<file path="config.mk">
export PLATFORM = ihp-sg13g2
export DESIGN_NAME = exc_ctrl
export DESIGN_NICKNAME = d
export VERILOG_FILES = /design/src/rtl/exc_ctrl.sv
export SDC_FILE = /design/constraint.sdc
export NUM_CORES = 1
export LEC_CHECK = 0
export ABC_AREA = 1
export BUFFER_PORTS_ARGS = -buffer_cell sg13g2_buf_2
export CAP_MARGIN = 25
export CORE_MARGIN = 30
export CORE_UTILIZATION = 30
export CTS_CLUSTER_DIAMETER = 60
export CTS_CLUSTER_SIZE = 4
export DETAILED_ROUTE_END_ITERATION = 10
export SKIP_LAST_GASP = 1
export SYNTH_ARGS = -nofsm -noshare
export SYNTH_HDL_FRONTEND = slang
export SYNTH_SLANG_ARGS = --single-unit
export TNS_END_PERCENT = 20
</file>
<file path="constraint.sdc">
create_clock -name clk -period 2.15 [get_ports clk]
set_clock_uncertainty 0.15 [all_clocks]
set_input_delay 0.645 -clock clk [delete_from_list [all_inputs] [get_ports clk]]
set_output_delay 0.645 -clock clk [all_outputs]
set_load 0.05 [all_outputs]
</file>
<file path="src/rtl/exc_ctrl.sv">
// exc_ctrl: exception sequencer driving EPC save, vector fetch and PC redirect.
// Define EXC_CAUSE_EN to add the 2-bit cause register and port.
module exc_ctrl #(
  parameter int unsigned MEM_LAT    = 2,
  parameter logic [31:0] VEC_OPCODE = 32'd253,
  parameter logic [31:0] VEC_OVF    = 32'd254,
  parameter logic [31:0] VEC_DIV0   = 32'd255
) (
  input  logic        clk,
  input  logic        reset,
  input  logic        exc_opcode,
  input  logic        exc_overflow,
  input  logic        exc_div0,
  input  logic        rfe,
  input  logic [31:0] pc_in,
  input  logic [7:0]  mem_data,
  output logic        mem_rd,
  output logic [31:0] mem_addr,
  output logic        epc_write,
  output logic [31:0] epc_data,
  output logic [31:0] handler_pc,
  output logic [2:0]  pc_sel,
  output logic        pc_write,
`ifdef EXC_CAUSE_EN
  output logic [1:0]  cause,
`endif
  output logic        busy
);

  typedef enum logic [2:0] {
    IDLE,
    SAVE,
    READ,
    JUMP,
    RET
  } stateT;

  localparam logic [3:0] LAT_M1 = 4'(MEM_LAT - 1);

  stateT       state;
  stateT       nextState;
  logic [3:0]  cnt;
  logic        cntZero;
  logic        excAny;
  logic [31:0] vecSel;

  assign excAny  = exc_opcode | exc_overflow | exc_div0;
  assign cntZero = (cnt == 4'd0);
  assign busy    = (state != IDLE);

  // Cause priority: opcode > overflow > div0.
  always_comb begin
    vecSel = VEC_DIV0;
    if (exc_opcode) begin
      vecSel = VEC_OPCODE;
    end else if (exc_overflow) begin
      vecSel = VEC_OVF;
    end
  end

  always_ff @(posedge clk or negedge reset) begin
    if (!reset) begin
      state <= IDLE;
    end else begin
      state <= nextState;
    end
  end

  always_comb begin
    nextState = state;
    unique case (state)
      IDLE: begin
        if (excAny) begin
          nextState = SAVE;
        end else if (rfe) begin
          nextState = RET;
        end
      end
      SAVE: nextState = READ;
      READ: begin
        if (cntZero) begin
          nextState = JUMP;
        end
      end
      JUMP: nextState = IDLE;
      RET:  nextState = IDLE;
      default: nextState = IDLE;
    endcase
  end

  // Strobes are registered from the next-state decode.
  always_ff @(posedge clk or negedge reset) begin
    if (!reset) begin
      mem_rd     <= 1'b0;
      epc_write  <= 1'b0;
      pc_write   <= 1'b0;
      pc_sel     <= 3'b000;
      mem_addr   <= '0;
      epc_data   <= '0;
      handler_pc <= '0;
      cnt        <= '0;
    end else begin
      mem_rd    <= (nextState == READ);
      epc_write <= (nextState == SAVE);
      pc_write  <= (nextState == JUMP) ||
                   (nextState == RET);
      unique case (1'b1)
        nextState == JUMP: pc_sel <= 3'b011;
        nextState == RET:  pc_sel <= 3'b100;
        default:           pc_sel <= 3'b000;
      endcase
      if (state == IDLE && excAny) begin
        mem_addr <= vecSel;
        epc_data <= pc_in - 32'd4;
      end
      if (state == SAVE) begin
        cnt <= LAT_M1;
      end else if (state == READ && !cntZero) begin
        cnt <= cnt - 4'd1;
      end
      if (state == READ && cntZero) begin
        handler_pc <= {24'd0, mem_data};
      end
    end
  end

`ifdef EXC_CAUSE_EN
  logic [1:0] causeSel;

  always_comb begin
    causeSel = 2'b11;
    if (exc_opcode) begin
      causeSel = 2'b01;
    end else if (exc_overflow) begin
      causeSel = 2'b10;
    end
  end

  always_ff @(posedge clk or negedge reset) begin
    if (!reset) begin
      cause <= 2'b00;
    end else if (nextState == SAVE) begin
      cause <= causeSel;
    end else if (nextState == RET) begin
      cause <= 2'b00;
    end
  end
`endif

  strobeExcl: assert property (
    @(posedge clk) disable iff (!reset)
    $onehot0({mem_rd, epc_write, pc_write}));

  selIdle: assert property (
    @(posedge clk) disable iff (!reset)
    !pc_write |-> (pc_sel == 3'b000));

endmodule
</file>
==> results of run 1 <==
-- final timing paths --
check	start	to	slack (ns)	depth (start not counted)
setup / recovery	pc_in[4]	epc_data[25]$_DFFE_PN0P_	0.31	11
hold / removal	cnt[3]$_DFFE_PN0P_	cnt[3]$_DFFE_PN0P_	0.12	2
setup reg to reg	pc_sel[2]$_DFF_PN0_	cnt[0]$_DFFE_PN0P_	0.69	9
hold reg to reg	cnt[3]$_DFFE_PN0P_	cnt[3]$_DFFE_PN0P_	0.12	2
max in group asynchronous	reset	epc_write$_DFF_PN0_	0.90	3
min in group asynchronous	reset	handler_pc[2]$_DFFE_PN0P_	0.47	1
-- cell families after synthesis --
logic type / synth area share [%]
mux: 3.66
buf+inv: 13.6
simple gates: 15.8
xor+xnor: 2.05
compound gates: 11.4
other cells: 0.146
flops: 53.4
-- sequential cells by signal, summed over array words and instances (netlist names) --
name,flops
pc_write,1
handler_pc,8
mem_rd,1
epc_data,32
state,2
cnt,4
mem_addr,3
epc_write,1
pc_sel,2
-- critical path, stage by stage --
cell and delay [ns]:
buf_2 0.07, inv_1 0.06, nand4_1 0.16, nor3_2 0.11
nand4_1 0.10, buf_1 0.13, nor3_2 0.11, buf_2 0.14
nand2_1 0.09, o21ai_1 0.11, a21oi_1 0.08
-- synth_stat cells (all sizes together) --
cell type / number / share of area (%)
xor2: 3 / 0.88
nand4: 4 / 0.88
nor4: 3 / 0.66
dfrbpq: 54 / 53
or3: 1 / 0.26
nand2b: 6 / 1.2
nor3: 9 / 1.9
nand3: 8 / 1.5
buf: 63 / 10
a22oi: 6 / 1.3
inv: 33 / 3.6
xnor2: 4 / 1.2
mux2: 10 / 3.7
nor2b: 3 / 0.55
tielo: 1 / 0.15
nand2: 32 / 4.7
o21ai: 12 / 2.2
nor2: 26 / 3.9
a21o: 10 / 2.6
nand3b: 1 / 0.26
a21oi: 29 / 5.3
-- power by group --
part	switching (mW)	internal, mW
registers	0.131	1.98
clock network	0.209	0.157
logic	1.27	0.513
-- stage by stage --
stage | power, mW | util (%) | worst slack [ns]
CTS | 4.32 | 38.0 | 0.321
global route | 4.49 | 38.0 | 0.178
global placement | 3.91 | 37.1 | 0.0988
floorplan | 3.37 | - | 0.0598
finish | 4.25 | 38.0 | 0.312
detailed placement | 3.94 | 37.1 | 0.0816
-- metal layers --
layer | up-vias | routed length (um) | track usage, %
Metal1 | 1225 | - | -
Metal2 | 998 | 6330 | 11.1
Metal3 | 30 | 6450 | 8.49
Metal4 | 0 | 210 | 0
Metal5 | - | 0 | 0
-- layout make-up --
class / instances / area [um^2]
Multi-Input combinational cell: 167 / 1630
Sequential cell: 54 / 2650
Tie cell: 48 / 348
Fill cell: 1036 / 9910
Timing Repair Buffer: 130 / 1130
Clock buffer: 9 / 131
Inverter: 33 / 180
Clock inverter: 2 / 10.9
==> results.md, run 1 <==
- Worst-Skew Late Latency: 0.23 ns
- Vias in the first global route: 2441
- Post-synthesis instance area: between 4000 and 5000 um^2
- Root buf cell: buf_4
- Total number of tap cells: 0
- Sequential cell area fraction in the yosys report: 53.4%
- Maximum Capacitance Violations: 0
- Via density: around 5.1
- Fin crit period: 1.84 ns
- Post-DR wirelength/cell: between 20 and 30 um
- Area of placed instances: 5930 um^2
- Via total after detailed routing: 2253
- Synthesized area divided by synthesized cell count: 15.6 um^2
- Core outline area: 16000 um^2
- Number of antenna repair diodes: 0
- Post-route ant nets: 0
- Die Outline Area: 35600 um^2
- Peak Freq: 544 MHz
- Pins Over Slew Limit: 0
- Tightest slew margin relative to the limit: 90.5%
- Classification of the worst setup path: input pin to flop
- Final layout net count: 489
- Max-fanout violation count: 0
- Transition at the pin with the smallest max-transition slack: about 0.24 ns
- Post-Layout Inst Area: 6080 um^2
- # hold bufs at CTS: 0
- Wire length of the first global-routing pass: around 18000 um
- Fraction of final layout cells sized beyond drive strength 1: about a quarter
- Sum of negative setup slack: 0 ns
- Post-layout instance count excluding filler cells: 443
- Number of buffers on the longest clock path: 2
- DR iter-0 viols: 90
- Number of buffers inserted to repair setup after CTS: 0
- Power Dens Cells: 700 nW/um^2
- Post-synthesis register bit count: 54
- Io pins: 149
- Static Leakage: 645 nW
- Classification of the worst-slack hold path: flop to flop
- Synth unique cells: 26
- Chip Height: 189 um
- Highest-count cells in the layout ignoring fill and taps: buf_2, dfrbpq_1, tielo
- Number of buffers created by CTS: 9
- HPWL reported at the end of detailed placement: 11200 um
- Number of antenna violations at the first check in global routing: 0
- Post-synthesis instance total: approximately 320
- Number of optimization iterations in the first detailed-route pass: 4
- # DRC: 0
- Area added between synthesis and finish: 22.5%
- Most frequent standard cell in the layout excluding fill and tap cells: buf_2
- PostCTS Resize Cnt: 0
- Total gr overflow: 0
- Number of H-tree levels: 3
- Clock tree from TritonCTS: done
- Final Routed Wirelength: roughly 13000 um
- Pin count of the biggest net entering global routing: 9
- Worst endpoint required time: 2.11 ns
- WP data arrival: about 1.8 ns
- Number of placed instances with taps included: ~430
- Setup repair after global routing missed its margin: false
- Gr usage total: approximately 4.8%
- GPL Wtd Cong: 0.587
- Startpoint type of the worst setup path: input pin
- Warnings, synthesis: 1
- # port buffers: 100
- Outcome: complete, no violations
- Total setup violations reported at the end of the flow: 0
- Width of the die: 189 um
- Placement row count: 33
- Tightest hold margin: around 0.12 ns
- TritonCTS Sinks: 54
- Total count of hold-check failures in the final report: 0
- Type of destination of the critical path: flop
- Clk slew on worst S/H paths: approximately 0.050 ns
- Share of the clock period used by the worst path after layout: 85.5%
- IR Drop Worst-Case VDD: 13.7 mV
- Initial standard-cell utilization of the core: 31.0%
- Largest fanout of any net on the critical path: 7
Power figures use the tool's default switching activity.
==> run 2: changes to the inputs <==
CTS_BUF_LIST = sg13g2_buf_8   (was unset)
==> results.md, run 2 (synthesis gave the netlist of run 1 again) <==
- Core outline area: 16000 um^2 (unchanged)
- Hold wc startpoint: cnt[3]$_DFFE_PN0P_
- Worst-Skew Late Latency: 0.17 ns (-0.06 ns)
- # DRC: 0 (unchanged)
- Power share of the clock group: 12.3% (+3.7 points)
- Clock tree from TritonCTS: done
- Via density: 5.11 (+0.44%)
- Outcome: complete, no violations
- Largest fanout of any net on the critical path: 7 (unchanged)
- PostCTS Resize Cnt: 0 (unchanged)
- Number of antenna violations at the first check in global routing: 0 (unchanged)
- Via total after detailed routing: 2263 (+0.44%)
- WHS Endpoint: cnt[3]$_DFFE_PN0P_
- Die Outline Area: 35600 um^2 (unchanged)
- Placement row count: 33 (unchanged)
- Share of the clock period used by the worst path after layout: 88.5% (+3.0 points)
- IR Drop Worst-Case VDD: 13.7 mV (-0.24%)
- Final Routed Wirelength: 13000 um (+0.32%)
- Area added between synthesis and finish: 24.2%
- TritonCTS Sinks: 54 (unchanged)
- Number of H-tree levels: 3 (unchanged)
- Sum of negative setup slack: 0 ns (unchanged)
- DR iter-0 viols: 83 (-7.8%)
- Most frequent standard cell in the layout excluding fill and tap cells: buf_2
- Number of placed instances with taps included: 432 (unchanged)
- Gr usage total: 4.81% (-0.019 points)
- Post-DR wirelength/cell: 29.4 um (+0.32%)
- Number of buffers created by CTS: 9 (unchanged)
- Switching fraction of total power: 36.8% (-1.0 points)
- Tightest slew margin relative to the limit: 90.6% (+0.11 points)
- Width of the die: 189 um (unchanged)
- Wire length of the first global-routing pass: 18500 um (+0.11%)
- Critical-path cell with the highest stage delay: nand4_1
- Worst endpoint required time: 2.05 ns (-0.06 ns)
- Pins Over Slew Limit: 0 (unchanged)
- Startpoint type of the worst setup path: input pin
- Type of destination of the critical path: flop
- Number of optimization iterations in the first detailed-route pass: 4 (unchanged)
- GPL Wtd Cong: 0.587 (unchanged)
- Largest register FFs: 32 (unchanged)
- Setup repair after global routing missed its margin: false
- Crit-path cells: buf_2 > inv_1 > nand4_1 > nor3_2 > nand4_1 > buf_1 > nor3_2 > buf_2 > nand2_1 > o21ai_1 > a21oi_1
- Number of buffers on the longest clock path: 2 (unchanged)
- Fraction of final layout cells sized beyond drive strength 1: 26.4% (unchanged)
- Clk slew on worst S/H paths: 0.03 ns (-0.02 ns)
- Number of antenna repair diodes: 0 (unchanged)
- HPWL reported at the end of detailed placement: 11200 um (unchanged)
- Initial standard-cell utilization of the core: 31.0% (unchanged)
- Internal cell power: 2.81 mW (+6.1%)
- Total number of tap cells: 0 (unchanged)
- Final layout net count: 489 (unchanged)
- Filler Cell Count: 1029 (-0.68%)
- Final Worst Setup Slack: 0.247 ns (-0.0643 ns)
- Transition at the pin with the smallest max-transition slack: 0.235 ns (-0.00269 ns)
- Chip Height: 189 um (unchanged)
- Pin count of the biggest net entering global routing: 9 (unchanged)
- Static Leakage: 643 nW (-0.30%)
- # hold bufs at CTS: 0 (unchanged)
- Total setup violations reported at the end of the flow: 0 (unchanged)
- WP data arrival: 1.80 ns (about the same)
- Peak Freq: 526 MHz (-3.4%)
- Setup slack of the worst register-to-register path: 0.71 ns (+0.02 ns)
- Startpoint of the worst register-to-register path: pc_sel[2]$_DFF_PN0_
- Fin crit period: 1.90 ns (+0.0643 ns)
- Highest-count cells in the layout ignoring fill and taps: buf_2, dfrbpq_1, tielo
- Post-route ant nets: 0 (unchanged)
- Cell count of the worst hold path: 2 (unchanged)
- # port buffers: 100 (unchanged)
- Top register by number of flip-flops: epc_data
- Post-placement setup slack: 0.0816 ns (unchanged)
- Power Dens Cells: 721 nW/um^2 (+3.0%)
- Max-fanout violation count: 0 (unchanged)
- Number of buffers inserted to repair setup after CTS: 0 (unchanged)
- Classification of the worst setup path: input pin to flop
- Largest stage delay on the critical path: 0.16 ns (about the same)
- Vias in the first global route: 2433 (-0.33%)
- Io pins: 149 (unchanged)
- Tightest hold margin: 0.119 ns (-0.00475 ns)
- Post-layout instance count excluding filler cells: 443 (unchanged)
- Total count of hold-check failures in the final report: 0 (unchanged)
- Comb pwr share: 40.1% (-1.8 points)
- Total gr overflow: 0 (unchanged)
- Sequential fraction of design power: 47.6% (-1.9 points)
- Top Registers: epc_data: 32 flops, handler_pc: 8 flops, cnt: 4 flops
- Maximum Capacitance Violations: 0 (unchanged)
- Root buf cell: buf_8
- Worst reg2reg path depth: 9 (unchanged)
- Classification of the worst-slack hold path: flop to flop
- Critical R2R Capture: cnt[0]$_DFFE_PN0P_
- Core occupancy in the finished layout: 38.5% (+0.51 points)
- Sw Pwr: 1.63 mW (+1.5%)
==> run 2: how the worst max path moves through the flow <==
| stage | startpoint | to |
|---|---|---|
| floorplan | pc_in[3] | epc_data[28]$_DFFE_PN0P_ |
| global placement | pc_in[4] | epc_data[28]$_DFFE_PN0P_ |
| detailed placement | pc_in[4] | epc_data[28]$_DFFE_PN0P_ |
| CTS | pc_in[4] | epc_data[28]$_DFFE_PN0P_ |
| global route | pc_in[4] | epc_data[25]$_DFFE_PN0P_ |
| finish | pc_in[4] | epc_data[25]$_DFFE_PN0P_ |
==> run 2: metal layers <==
layer   wire (um)  vias up  track usage (%)
Metal3       6490       28             8.52
Metal1          -     1229                -
Metal5          0        -                0
Metal4        105        0                0
Metal2       6440     1006             10.9
==> run 2: area by class of cell <==
cell class	count	area, um^2	share of cell area, %
repair buffers	130	1130	18.4
flip-flops and latches	54	2650	43.0
clock inverters	2	10.9	0.177
tie cells	48	348	5.66
clock buffers	9	212	3.45
inverters	33	180	2.92
multi-input cells	167	1630	26.5
==> run 2: critical path: cells and delay by family <==
kind / cells / cell delay (ns)
and+or+nand+nor: 5 / 0.57
AOI/OAI and AO/OA: 2 / 0.20
buffers and inverters: 4 / 0.40
==> run 2: power by group through the flow <==
stage / logic [mW] / clock network [mW] / registers (mW)
after global routing: 1.93 / 0.601 / 2.15
after CTS: 1.82 / 0.568 / 2.12
after floorplan: 0.616 / 0 / 2.76
after detailed placement: 1.81 / 0 / 2.13
after global placement: 1.80 / 0 / 2.11
final: 1.78 / 0.545 / 2.11
==> run 2: per-stage QoR <==
stage               power [mW]  instance area [um^2]
floorplan                 3.37                  5300
global placement          3.91                  5930
detailed placement        3.94                  5930
CTS                       4.51                  6160
global route              4.68                  6160
finish                    4.44                  6160
